**src/rtl/mem_copy_engine.sv**
```systemverilog
// Bus-master word copy engine: reads word_count words from src and writes them to dst, two cycles per word.
// Define MEM_COPY_FILL_EN to add a fill mode (one write per cycle of a captured constant).
module mem_copy_engine #(
    parameter int CNT_W = 8
) (
    input  logic             i_clk,
    input  logic             i_rst,
    input  logic             i_start,
    input  logic [31:0]      i_src_addr,
    input  logic [31:0]      i_dst_addr,
    input  logic [CNT_W-1:0] i_word_count,
`ifdef MEM_COPY_FILL_EN
    input  logic             i_fill,
    input  logic [31:0]      i_fill_value,
`endif
    output logic             o_busy,
    output logic             o_done,
    output logic [31:0]      o_addr,
    output logic [31:0]      o_write_data,
    output logic             o_mem_write,
    input  logic [31:0]      i_read_data
);

    typedef enum logic [1:0] {S_IDLE, S_READ, S_WRITE, S_DONE} state_t;

    state_t           r_state, w_next;
    logic [31:0]      r_src, r_dst, r_hold;
    logic [CNT_W-1:0] r_cnt, r_idx;
    logic [CNT_W-1:0] w_idx_inc;
    logic [31:0]      w_offset;
    logic             w_last, w_fill_req, w_fill_run;

`ifdef MEM_COPY_FILL_EN
    logic r_fill;
    assign w_fill_req = i_fill;
    assign w_fill_run = r_fill;
`else
    assign w_fill_req = 1'b0;
    assign w_fill_run = 1'b0;
`endif

    assign w_idx_inc = r_idx + CNT_W'(1);
    assign w_last    = (w_idx_inc == r_cnt);
    // Byte offset of word i; the adds below wrap modulo 2^32.
    assign w_offset  = {{(30-CNT_W){1'b0}}, r_idx, 2'b00};

    assign o_write_data = r_hold;

    always_ff @(posedge i_clk or posedge i_rst) begin
        if (i_rst) r_state <= S_IDLE;
        else       r_state <= w_next;
    end

    always_comb begin
        w_next      = r_state;
        o_busy      = 1'b0;
        o_done      = 1'b0;
        o_addr      = 32'h0;
        o_mem_write = 1'b0;
        case (r_state)
            S_IDLE: begin
                if (i_start) begin
                    if (i_word_count == '0) w_next = S_DONE;
                    else if (w_fill_req)    w_next = S_WRITE;
                    else                    w_next = S_READ;
                end
            end
            S_READ: begin
                o_busy = 1'b1;
                o_addr = r_src + w_offset;
                w_next = S_WRITE;
            end
            S_WRITE: begin
                o_busy      = 1'b1;
                o_addr      = r_dst + w_offset;
                o_mem_write = 1'b1;
                if (w_last)          w_next = S_DONE;
                else if (w_fill_run) w_next = S_WRITE;
                else                 w_next = S_READ;
            end
            S_DONE: begin
                o_done = 1'b1;
                w_next = S_IDLE;
            end
            default: w_next = S_IDLE;
        endcase
    end

    always_ff @(posedge i_clk or posedge i_rst) begin
        if (i_rst) begin
            r_src  <= 32'h0;
            r_dst  <= 32'h0;
            r_hold <= 32'h0;
            r_cnt  <= '0;
            r_idx  <= '0;
`ifdef MEM_COPY_FILL_EN
            r_fill <= 1'b0;
`endif
        end else begin
            case (r_state)
                S_IDLE: begin
                    if (i_start) begin
                        r_src <= i_src_addr;
                        r_dst <= i_dst_addr;
                        r_cnt <= i_word_count;
                        r_idx <= '0;
`ifdef MEM_COPY_FILL_EN
                        r_fill <= i_fill;
                        // Fill data rides in the holding register; left alone for a zero-length request.
                        if (i_fill && i_word_count != '0) r_hold <= i_fill_value;
`endif
                    end
                end
                S_READ:  r_hold <= i_read_data;
                S_WRITE: r_idx  <= w_idx_inc;
                default: ;
            endcase
        end
    end

endmodule
```
**config.mk**
```make
export PLATFORM = ihp-sg13g2
export DESIGN_NAME = mem_copy_engine
export DESIGN_NICKNAME = d
export VERILOG_FILES = /design/src/rtl/mem_copy_engine.sv
export SDC_FILE = /design/constraint.sdc
export NUM_CORES = 1
export LEC_CHECK = 0
export BUFFER_PORTS_ARGS = -buffer_cell sg13g2_buf_4
export CORE_UTILIZATION = 50
export CTS_BUF_LIST = sg13g2_buf_8
export CTS_CLUSTER_DIAMETER = 120
export CTS_CLUSTER_SIZE = 7
export DETAILED_ROUTE_END_ITERATION = 8
export GPL_TIMING_DRIVEN = 0
export MAX_ROUTING_LAYER = Metal4
export PLACE_DENSITY = 0.8
export SLEW_MARGIN = 20
export SYNTH_ARGS = -nofsm -noshare
export SYNTH_HDL_FRONTEND = slang
export SYNTH_SLANG_ARGS = --single-unit
```
**constraint.sdc**
```tcl
create_clock -name i_clk -period 2.4 [get_ports i_clk]
set_input_delay 0.24 -clock i_clk [delete_from_list [all_inputs] [get_ports i_clk]]
set_output_delay 0.24 -clock i_clk [all_outputs]
set_load 0.02 [all_outputs]
```
==> results of run 1 <==
worst paths after layout:
check / startpoint / endpoint
worst max register to register: r_idx[0]$_DFFE_PP0P_ / r_state[1]$_DFFE_PP0P_
worst min-delay path: i_src_addr[29] / r_src[29]$_DFFE_PP0P_
min in group asynchronous: i_rst / r_dst[4]$_DFFE_PP0P_
worst max-delay path: r_state[0]$_DFFE_PP0P_ / o_addr[16]
worst min register to register: r_dst[13]$_DFFE_PP0P_ / r_dst[13]$_DFFE_PP0P_
max in group asynchronous: i_rst / r_dst[24]$_DFFE_PP0P_
registers in the layout (all words and copies together) (netlist names):
register,cells
r_state,2
r_src,32
r_cnt,8
r_idx,8
r_dst,32
o_write_data,32
worst max-delay path: stages (launching register included):
cell,delay (ns)
dfrbpq_2,0.18
nand2b_2,0.15
buf_8,0.11
buf_8,0.07
mux2_1,0.14
a221oi_1,0.20
buf_1,0.12
a22oi_1,0.09
a221oi_1,0.15
a21o_2,0.16
buf_8,0.08
buf_16,0.07
buf_16,0.06
buf_16,0.06
nand4_1,0.11
nor2b_1,0.11
o21ai_1,0.06
buf_4,0.15
layer usage:
layer,global-route usage [%],vias up
Metal1,-,2767
Metal2,30.3,2636
Metal3,16.6,213
Metal4,0.636,0
Metal5,-,-
cells by family after synthesis:
group           Yosys count  share of synthesized area, %
buf+inv                  60                          4.05
flops                   114                          50.1
simple gates            174                          13.6
xor+xnor                 28                          3.64
mux                     132                          21.5
compound gates           76                          7.17
stage by stage:
stage / setup TNS [ns] / instance area (um2) / worst slack, ns / util, % / total power, mW
after global routing: -6.51 / 16000 / -0.372 / 72.9 / 11.0
after floorplan: 0 / 11200 / 0.257 / - / 6.39
after CTS: -3.03 / 15900 / -0.219 / 72.5 / 10.4
after detailed placement: -10.37 / 14000 / -0.811 / 64.0 / 7.94
after global placement: -0.132 / 13700 / -0.0396 / 62.3 / 7.73
final: -2.92 / 16000 / -0.224 / 72.9 / 10.5
synth_stat cells (5+ instances only):
cell type  instances  share of area, %
mux2_1           132                21
dfrbpq_1         114                50
nand2_1           45               2.9
buf_1             36               2.3
nor2_1            34               2.2
o21ai_1           33               2.7
nand3_1           23               1.9
inv_1             18              0.88
xnor2_1           17               2.2
and2_1            16               1.3
a21o_1            13               1.5
a21oi_1           13               1.1
nor3_1            11              0.89
xor2_1            11               1.4
nand2b_1           9              0.73
a221oi_1           8               1.0
a22oi_1            8              0.78
nor2b_1            6              0.49
nand3b_1           5              0.57
nand4_1            5              0.49
or2_1              5              0.41
power groups by stage:
stage / combinational (mW) / clock [mW] / sequential (mW)
after floorplan: 2.14 / 0 / 4.25
after global placement: 3.52 / 0 / 4.21
after detailed placement: 3.69 / 0 / 4.24
after CTS: 3.92 / 2.23 / 4.23
after global routing: 4.30 / 2.34 / 4.31
final: 4.02 / 2.22 / 4.24
area by class of cell:
type                            instances  area share, %
Sequential cell                       114           34.9
Multi-Input combinational cell        410           32.5
Timing Repair Buffer                  259           21.7
Clock buffer                           49           7.23
Buffer                                 38           2.41
Inverter                               19          0.692
Clock inverter                         14          0.477
repair_timing:
item	CTS	global route
pin swaps	16	14
hold endpoints to repair	0	0
endpoints found under the setup margin	32	28
setup buffers	41	7
resized for setup	50	21
hold buffers	0	0
==> reports/qor.txt, run 1 <==
Clock skew: 0.00909 ns
Hold_ws: 0.104 ns
RSZ-0062 raised after global routing: true
Final worst slack: -0.224 ns
Total GRT Usage: 15.9%
Multi-input logic area: 0.00520 mm2
Int Power: 7.48 mW
Yosys cell types: 34
Max-fanout violation count: 1
Finished Layout Cells: 903
Pwr per Cell Area: 656 mW/mm2
FP Rows: 39
Status: finished with violations
Setup violators final: 21
Die height: 184 um
Clock Pin Slew Worst Setup and Hold Paths: 0.03 ns
Overall die width: 184 um
Tap cell count: 0
Maximum root-to-sink buffer count: 3
Mapped Area: 0.0112 mm2
HP Class: in -> reg
Failing checks: max-fanout violations, negative setup slack
Core Region: 0.0219 mm2
Global-route wire length before repair: 43.9 mm
Worst setup SP type: flip-flop
DR vias: 5,616
Fillcell total: 912
WL Metal4: 1.31 mm
CTS tree: done
Fmax: 381 MHz
DRT iter0 DRCs: 460
Commonest non-fill, non-tap cell in the layout: buf_4
Post-synthesis register bit count: 114
# nets final: 998
CTS sink count: 114
Worst-path fanout max: 8
GRT overflow: 0
Area Overhead vs Synth: 43.4%
Placed Cells: 807
Worst-Margin Slew: 0.280 ns
Period utilisation layout: 109%
Max-Cap Viols: 0
Die area: 0.0340 mm2
Ys Warns: 1
Initial antenna violation count: 0
Root Buffer: buf_8
WHS Path Cells: 3
Synth Instances: 584
HPWL after DPL: 22.1 mm
DR pass1 iterations: 5
Largest net degree at the start of global routing: 17
Drt total wl: 28.9 mm
Commonest non-fill, non-tap cells in the layout: 162 x buf_4, 132 x mux2_1, 113 x dfrbpq_1
CTS H-tree lvls: 5
Clock buffer count from CTS: 49
Sequential power share: 40.4%
Vias in the first global route: 5,925
Ports: 174
Initial Util: 50.8%
Wl on Metal2: 15.8 mm
R2R depth: 12
Clock Latency Late Sink: 0.30 ns
Mean Syn Cell Area: 19.1 um2
Sw frac: 28.6%
ANT nets after route: 0
Share of layout cells above drive strength 1: 30.2%
Clk network pwr share: 21.2%
Hold Violations, Final: 0
Critical Path AT: 2.38 ns
Top Layer Used: Metal4
Comb power frac: 38.4%
Syn Nets: 691
Prevailing post-synth register cell: dfrbpq_1
R2R setup slack: 0.32 ns
Peak supply drop: 0.00827 V
P_sw: 3.00 mW
Final Max Slew Viols: 0
IO buf count: 173
Gpl congestion: 0.640
Rel. slew slack: 88.8%
Register area share after synthesis: 50.1%
Vias per cell: 6.22
Crit path required time: 2.16 ns
Critical path endpoint category: primary output
Crit Path Category: reg -> out
Leakage: 534 nW
Storage cell area: 0.00559 mm2
DR WL Metal3: 11.8 mm
Post-route minimum period: 2.62 ns
Diodes inserted: 0
Avg WL per Cell: 32.0 um
Drc violations: 0
Note: power is estimated with default switching activity, not from simulation.
==> run 2: changes to the inputs <==
Settings changed: ABC_AREA set to 1, BUFFER_PORTS_ARGS -buffer_cell sg13g2_buf_4 to -buffer_cell sg13g2_buf_2, CORE_UTILIZATION 50 to 49.
==> run 2 against run 1 <==
The flow still finishes with violations (max-fanout violations, negative setup slack). Routed wire length is 9.2% lower. Flip-flop and latch count stayed put. Worst setup slack worse by 0.40 ns. Area after synthesis is 8.8% lower. Combinational power is 1% higher. Non-clock buffer count is 8 higher. Count of clock-buffer cells in the layout stayed put. Power is 1.1% lower. Via count is 7.5% lower. Final cell count is 1.7% lower. Sequential share of layout area is 3.3 points higher. Fmax is 13% lower. Largest power group unchanged.
==> reports/qor.txt, run 2 <==
GRT overflow: 0
Post-route minimum period: 3.03 ns
Worst-path fanout max: 4
HP Class: in -> reg
FP Rows: 37
Initial Util: 50.7%
Mapped Area: 0.0102 mm2
Share of layout cells above drive strength 1: 37.3%
Drt total wl: 26.3 mm
Diodes inserted: 0
Pre-CTS setup slack: -0.911 ns
Initial antenna violation count: 0
Top cells by area, synth: dfrbpq_1 55%, mux2_1 17%, o21ai_1 3.2%, nand2_1 3.1%, nor2_1 2.9%
Max-Cap Viols: 0
Ports: 174
Core Region: 0.0201 mm2
Final worst slack: -0.626 ns
DR pass1 iterations: 4
CP startpoint: r_state[1]$_DFFE_PP0P_
Pwr per Cell Area: 710 mW/mm2
Failing checks: max-fanout violations, negative setup slack
Max-fanout violation count: 1
IO buf count: 173
HPWL after DPL: 18.4 mm
Clock buffer count from CTS: 49
Root Buffer: buf_8
HP Start: i_src_addr[25]
Most common cell in the netlist: dfrbpq_1
Status: finished with violations
Avg WL per Cell: 29.6 um
Peak supply drop: 0.00589 V
Vias per cell: 5.85
Maximum root-to-sink buffer count: 3
Syn Nets: 651
Area share of the leading cell type in the synthesized netlist: 54.9%
Crit path required time: 2.16 ns
Synth Instances: 544
Period utilisation layout: 126%
Final Max Slew Viols: 0
WHS Path Cells: 3
CTS H-tree lvls: 5
Clock Latency Late Sink: 0.30 ns
Rel. slew slack: 88.4%
Die height: 179 um
Drc violations: 0
Critical Path AT: 2.79 ns
Total GRT Usage: 15.0%
CTS sink count: 114
ANT nets after route: 0
Cell taking the most area after synthesis: dfrbpq_1
Worst-Margin Slew: 0.291 ns
Setup violators final: 19
DRT iter0 DRCs: 309
Post-synth top cells: 114 x dfrbpq_1, 97 x mux2_1, 47 x inv_1, 44 x nand2_1, 41 x nor2_1
Hold Violations, Final: 0
Prevailing post-synth register cell: dfrbpq_1
Mean Syn Cell Area: 18.7 um2
Fmax: 331 MHz
Commonest non-fill, non-tap cell in the layout: buf_2
Yosys cell types: 27
Overall die width: 179 um
Clock skew: 0.00907 ns
RSZ-0062 raised after global routing: true
Commonest non-fill, non-tap cells in the layout: 178 x buf_2, 113 x dfrbpq_1, 103 x buf_1
Ys Warns: 1
Reg2reg start: r_state[1]$_DFFE_PP0P_
Register area share after synthesis: 54.9%
R2R depth: 18
Clock Pin Slew Worst Setup and Hold Paths: 0.02 ns
DR vias: 5,196
Crit Path Category: reg -> out
Fin util: 72.8%
# nets final: 983
Post-synthesis register bit count: 114
CTS tree: done
Hold Buf Count CTS: 0
Fillcell total: 836
Gpl congestion: 0.693
Vias in the first global route: 5,478
Leakage: 482 nW
Die area: 0.0321 mm2
Largest net degree at the start of global routing: 17
Area Overhead vs Synth: 43.7%
Tap cell count: 0
Worst setup SP type: flip-flop
Critical path endpoint category: primary output
Global-route wire length before repair: 39.2 mm
-- run 2: cell types whose count changed in the layout (fill, tap and decap cells not counted), sizes merged, moves of 9 or more --
| cell | before | now |
|---|---|---|
| nor2b | 6 | 24 |
| inv | 33 | 62 |
| mux2 | 132 | 97 |
| a21o | 14 | 3 |
| nand3 | 23 | 6 |
| and2 | 17 | 2 |
| a21oi | 13 | 22 |
| nor3 | 11 | 30 |
-- run 2: metrics by stage --
stage	hold WS, ns	cells	total power, mW	instance area (um2)	setup TNS [ns]
floorplan	0.268	544	6.22	10200	0
global placement	0.278	717	7.14	11700	-7.69
detailed placement	0.287	756	7.34	12000	-26.13
CTS	0.117	908	10.1	14400	-7.57
global route	0.0957	888	10.8	14600	-12.86
finish	0.128	888	10.4	14600	-8.68
-- run 2: report_power, final --
part	internal, mW	switching [mW]
combinational	2.04	2.02
clock	1.51	0.685
sequential	3.81	0.312
total	7.36	3.02
-- run 2: metal layers --
| metal | wire [um] | track usage (%) | vias to the layer above | share of wire [%] |
|---|---|---|---|---|
| Metal1 | - | - | 2598 | - |
| Metal2 | 13800 | 27.6 | 2417 | 52 |
| Metal3 | 11500 | 16.4 | 181 | 44 |
| Metal4 | 991 | 0.591 | 0 | 3.8 |
| Metal5 | 0 | - | - | 0 |
-- run 2: repair_timing --
item	in CTS	in global routing
setup buffers	89	24
pin swaps	12	27
endpoints found under the setup margin	41	30
resized for setup	79	58
gates cloned	0	0
-- run 2: critical path, stage by stage, from the launching register on --
cell and delay (ns):
dfrbpq_1 0.22, nand3_1 0.13, nand2_2 0.08, nand2_2 0.07, o21ai_1 0.18, nand2_2 0.10
nand2_2 0.05, nand2_2 0.07, nand2_2 0.04, nand3_1 0.11, nand2_2 0.06, nand2_2 0.06
nand2_2 0.04, nand4_1 0.19, nor3_2 0.16, nand4_1 0.12, buf_2 0.12, nor3_2 0.15
nand2_2 0.12, buf_1 0.10, nor2_2 0.09, nor2b_2 0.05, nor3_2 0.07, buf_2 0.12
-- run 2: layout make-up --
type | count | area [um2] | share of cell area, %
clock inverters | 14 | 76.2 | 0.521
flip-flops and latches | 114 | 5590 | 38.2
multi-input cells | 358 | 4430 | 30.3
plain buffers | 23 | 305 | 2.09
clock buffers | 49 | 1160 | 7.91
inverters | 48 | 305 | 2.09
repair buffers | 282 | 2760 | 18.9
-- run 2: final timing paths --
check / endpoint / slack [ns]
setup / recovery: o_addr[29] / -0.63
hold / removal: r_src[25]$_DFFE_PP0P_ / 0.13
setup reg to reg: r_state[1]$_DFFE_PP0P_ / 0.45
hold reg to reg: r_src[27]$_DFFE_PP0P_ / 0.29
max in group asynchronous: r_dst[26]$_DFFE_PP0P_ / 1.17
min in group asynchronous: r_src[31]$_DFFE_PP0P_ / 0.39
-- run 2: kinds of logic (layout without fill, tap and decap cells) --
logic type                count (synthesis)  in the layout  synth area share [%]
xor gates and xnor gates                 14             14                  2.00
and+or+nand+nor                         184            184                  15.5
muxes                                    97             97                  17.3
DFF                                     114            114                  54.9
buffers and inverters                    72            416                  4.48
AOI/OAI and AO/OA                        63             63                  5.76
==> run 3: changes to the inputs <==
Settings changed: CORE_UTILIZATION 49 to 54, HOLD_SLACK_MARGIN set to 0.05, PLACE_DENSITY 0.8 to 0.83.
Clock period 2.4 ns to 2.84 ns, I/O delays scaled along.
==> run 3 against run 2 <==
The flow still finishes with violations (max-fanout violations, negative setup slack). Worst setup slack improved by 0.41 ns. Routed wire length fell by 3.0%. Sequential share of layout area is 1.5 points higher. Count of clock-buffer cells in the layout unchanged. Critical path type unchanged. Largest cell class unchanged. Highest routed layer unchanged.
==> reports/qor.txt, run 3 (synthesis results as in run 2) <==
Slowest stage delay, CP: 0.20 ns
Slowest-stage cell, CP: dfrbpq_2
Finished Layout Cells: 880
Post-route minimum period: 3.05 ns
Setup violators final: 10
Final Max Slew Viols: 0
Die height: 172 um
Drt total wl: 25.5 mm
Die area: 0.0297 mm2
Initial antenna violation count: 0
Drc violations: 0
Leakage: 381 nW
Fillcell total: 712
Largest net degree at the start of global routing: 17
Clock skew: 0.0109 ns
Final worst slack: -0.211 ns
Commonest non-fill, non-tap cell in the layout: buf_2
Max-Cap Viols: 0
Clock Pin Slew Worst Setup and Hold Paths: 0.02 ns
RSZ-0062 raised after global routing: true
Initial Util: 56.2%
Period utilisation layout: 107%
ANT nets after route: 0
Worst setup SP type: flip-flop
HP Class: in -> reg
Fin util: 77.8%
Crit path required time: 2.56 ns
Diodes inserted: 0
Maximum root-to-sink buffer count: 3
Worst-path fanout max: 5
Max-fanout violation count: 1
# nets final: 975
GRT overflow: 0
Commonest non-fill, non-tap cells in the layout: 180 x buf_2, 112 x dfrbpq_1, 105 x buf_1
Core Region: 0.0181 mm2
Crit Path Category: reg -> out
DR pass1 iterations: 4
IO buf count: 173
CTS H-tree lvls: 5
Peak supply drop: 0.00793 V
Failing checks: max-fanout violations, negative setup slack
Pwr per Cell Area: 602 mW/mm2
Tap cell count: 0
Fmax: 328 MHz
Rel. slew slack: 88.6%
Overall die width: 172 um
Critical Path, Cell by Cell: inv_4 > nand2_2 > o21ai_1 > xnor2_1 > nand2_2 > nand2_2 > nand2_2 > nand2_2 > nand3_1 > nand2_1 > nand2_2 > nand2_2 > nand4_1 > buf_1 > nor3_2 > nand4_1 > buf_2 > nor3_2 > nand2_2 > buf_1 > inv_2 > nor2_2 > nor3_2 > buf_2
Worst-Margin Slew: 0.287 ns
Area Overhead vs Synth: 38.5%
CTS sink count: 114
Root Buffer: buf_8
Critical Path AT: 2.77 ns
Vias in the first global route: 5,466
Ports: 174
DR vias: 5,014
Design Power: 8.48 mW
Hold_ws: 0.163 ns
Share of layout cells above drive strength 1: 33.9%
FP Rows: 35
Clock buffer count from CTS: 49
Hold Violations, Final: 0
Gpl congestion: 0.720
Placed Cells: 757
Avg WL per Cell: 28.9 um
Critical path endpoint category: primary output
DRT iter0 DRCs: 268
Clock Latency Late Sink: 0.30 ns
Vias per cell: 5.70
CTS tree: done
CP most frequent cell: nand2_2
Status: finished with violations
Total GRT Usage: 16.1%
Global-route wire length before repair: 38.6 mm
HPWL after DPL: 18.0 mm
==> run 3: cell types whose count changed in the layout (fill, tap and decap cells not counted), sizes merged <==
cell  delta
buf      -8
==> run 3: per-layer routing <==
metal | routed length (um) | part of all wire, % | track usage [%] | vias to the layer above
Metal1 | - | - | - | 2587
Metal2 | 13300 | 52 | 28.9 | 2279
Metal3 | 11200 | 44 | 17.7 | 148
Metal4 | 983 | 3.9 | 1.35 | 0
Metal5 | 0 | 0 | - | -
==> run 3: layout make-up <==
| class | count | area (um2) | area share [%] |
|---|---|---|---|
| Multi-Input combinational cell | 358 | 4310 | 30.6 |
| Timing Repair Buffer | 274 | 2490 | 17.7 |
| Buffer | 23 | 185 | 1.31 |
| Inverter | 48 | 279 | 1.98 |
| Sequential cell | 114 | 5590 | 39.7 |
| Clock inverter | 14 | 76.2 | 0.541 |
| Clock buffer | 49 | 1160 | 8.21 |
==> run 3: worst paths after layout <==
kind	end	depth (start not counted)	startpoint	slack, ns
min reg2reg	r_src[27]$_DFFE_PP0P_	2	r_src[27]$_DFFE_PP0P_	0.29
min	r_dst[0]$_DFFE_PP0P_	3	i_dst_addr[0]	0.16
max in group asynchronous	o_write_data[30]$_DFFE_PP0P_	6	i_rst	1.66
min in group asynchronous	r_src[17]$_DFFE_PP0P_	4	i_rst	0.59
max	o_addr[27]	24	r_state[0]$_DFFE_PP0P_	-0.21
max reg2reg	r_state[1]$_DFFE_PP0P_	18	r_state[0]$_DFFE_PP0P_	0.67
==> run 3: power breakdown <==
group	internal (mW)	total (mW)	switching (mW)
logic	1.49	3.12	1.63
clock network	1.27	1.88	0.607
registers	3.22	3.48	0.260
==> run 3: timing repair <==
item	CTS	global route
endpoints found under the setup margin	33	30
hold buffers	0	0
setup buffers	84	15
pin swaps	15	16
gates resized for setup	30	46
==> run 3: worst max-delay path, delay by kind of cell (launching register included) <==
family                 cells  cell delay (ns)
AO/OA/AOI/OAI              1             0.16
flip-flops                 1             0.20
XOR/XNOR                   1             0.17
buffers and inverters      6             0.54
AND/OR/NAND/NOR           16             1.39
==> run 3: through the flow <==
step | area, um2 | TNS, ns | setup slack, ns
final | 14100 | -1.37 | -0.211
after detailed placement | 12000 | -12.70 | -0.503
after floorplan | 10200 | 0 | 0.377
after CTS | 14000 | -0.268 | -0.0729
after global placement | 11700 | -26.62 | -0.261
after global routing | 14100 | -4.13 | -0.404
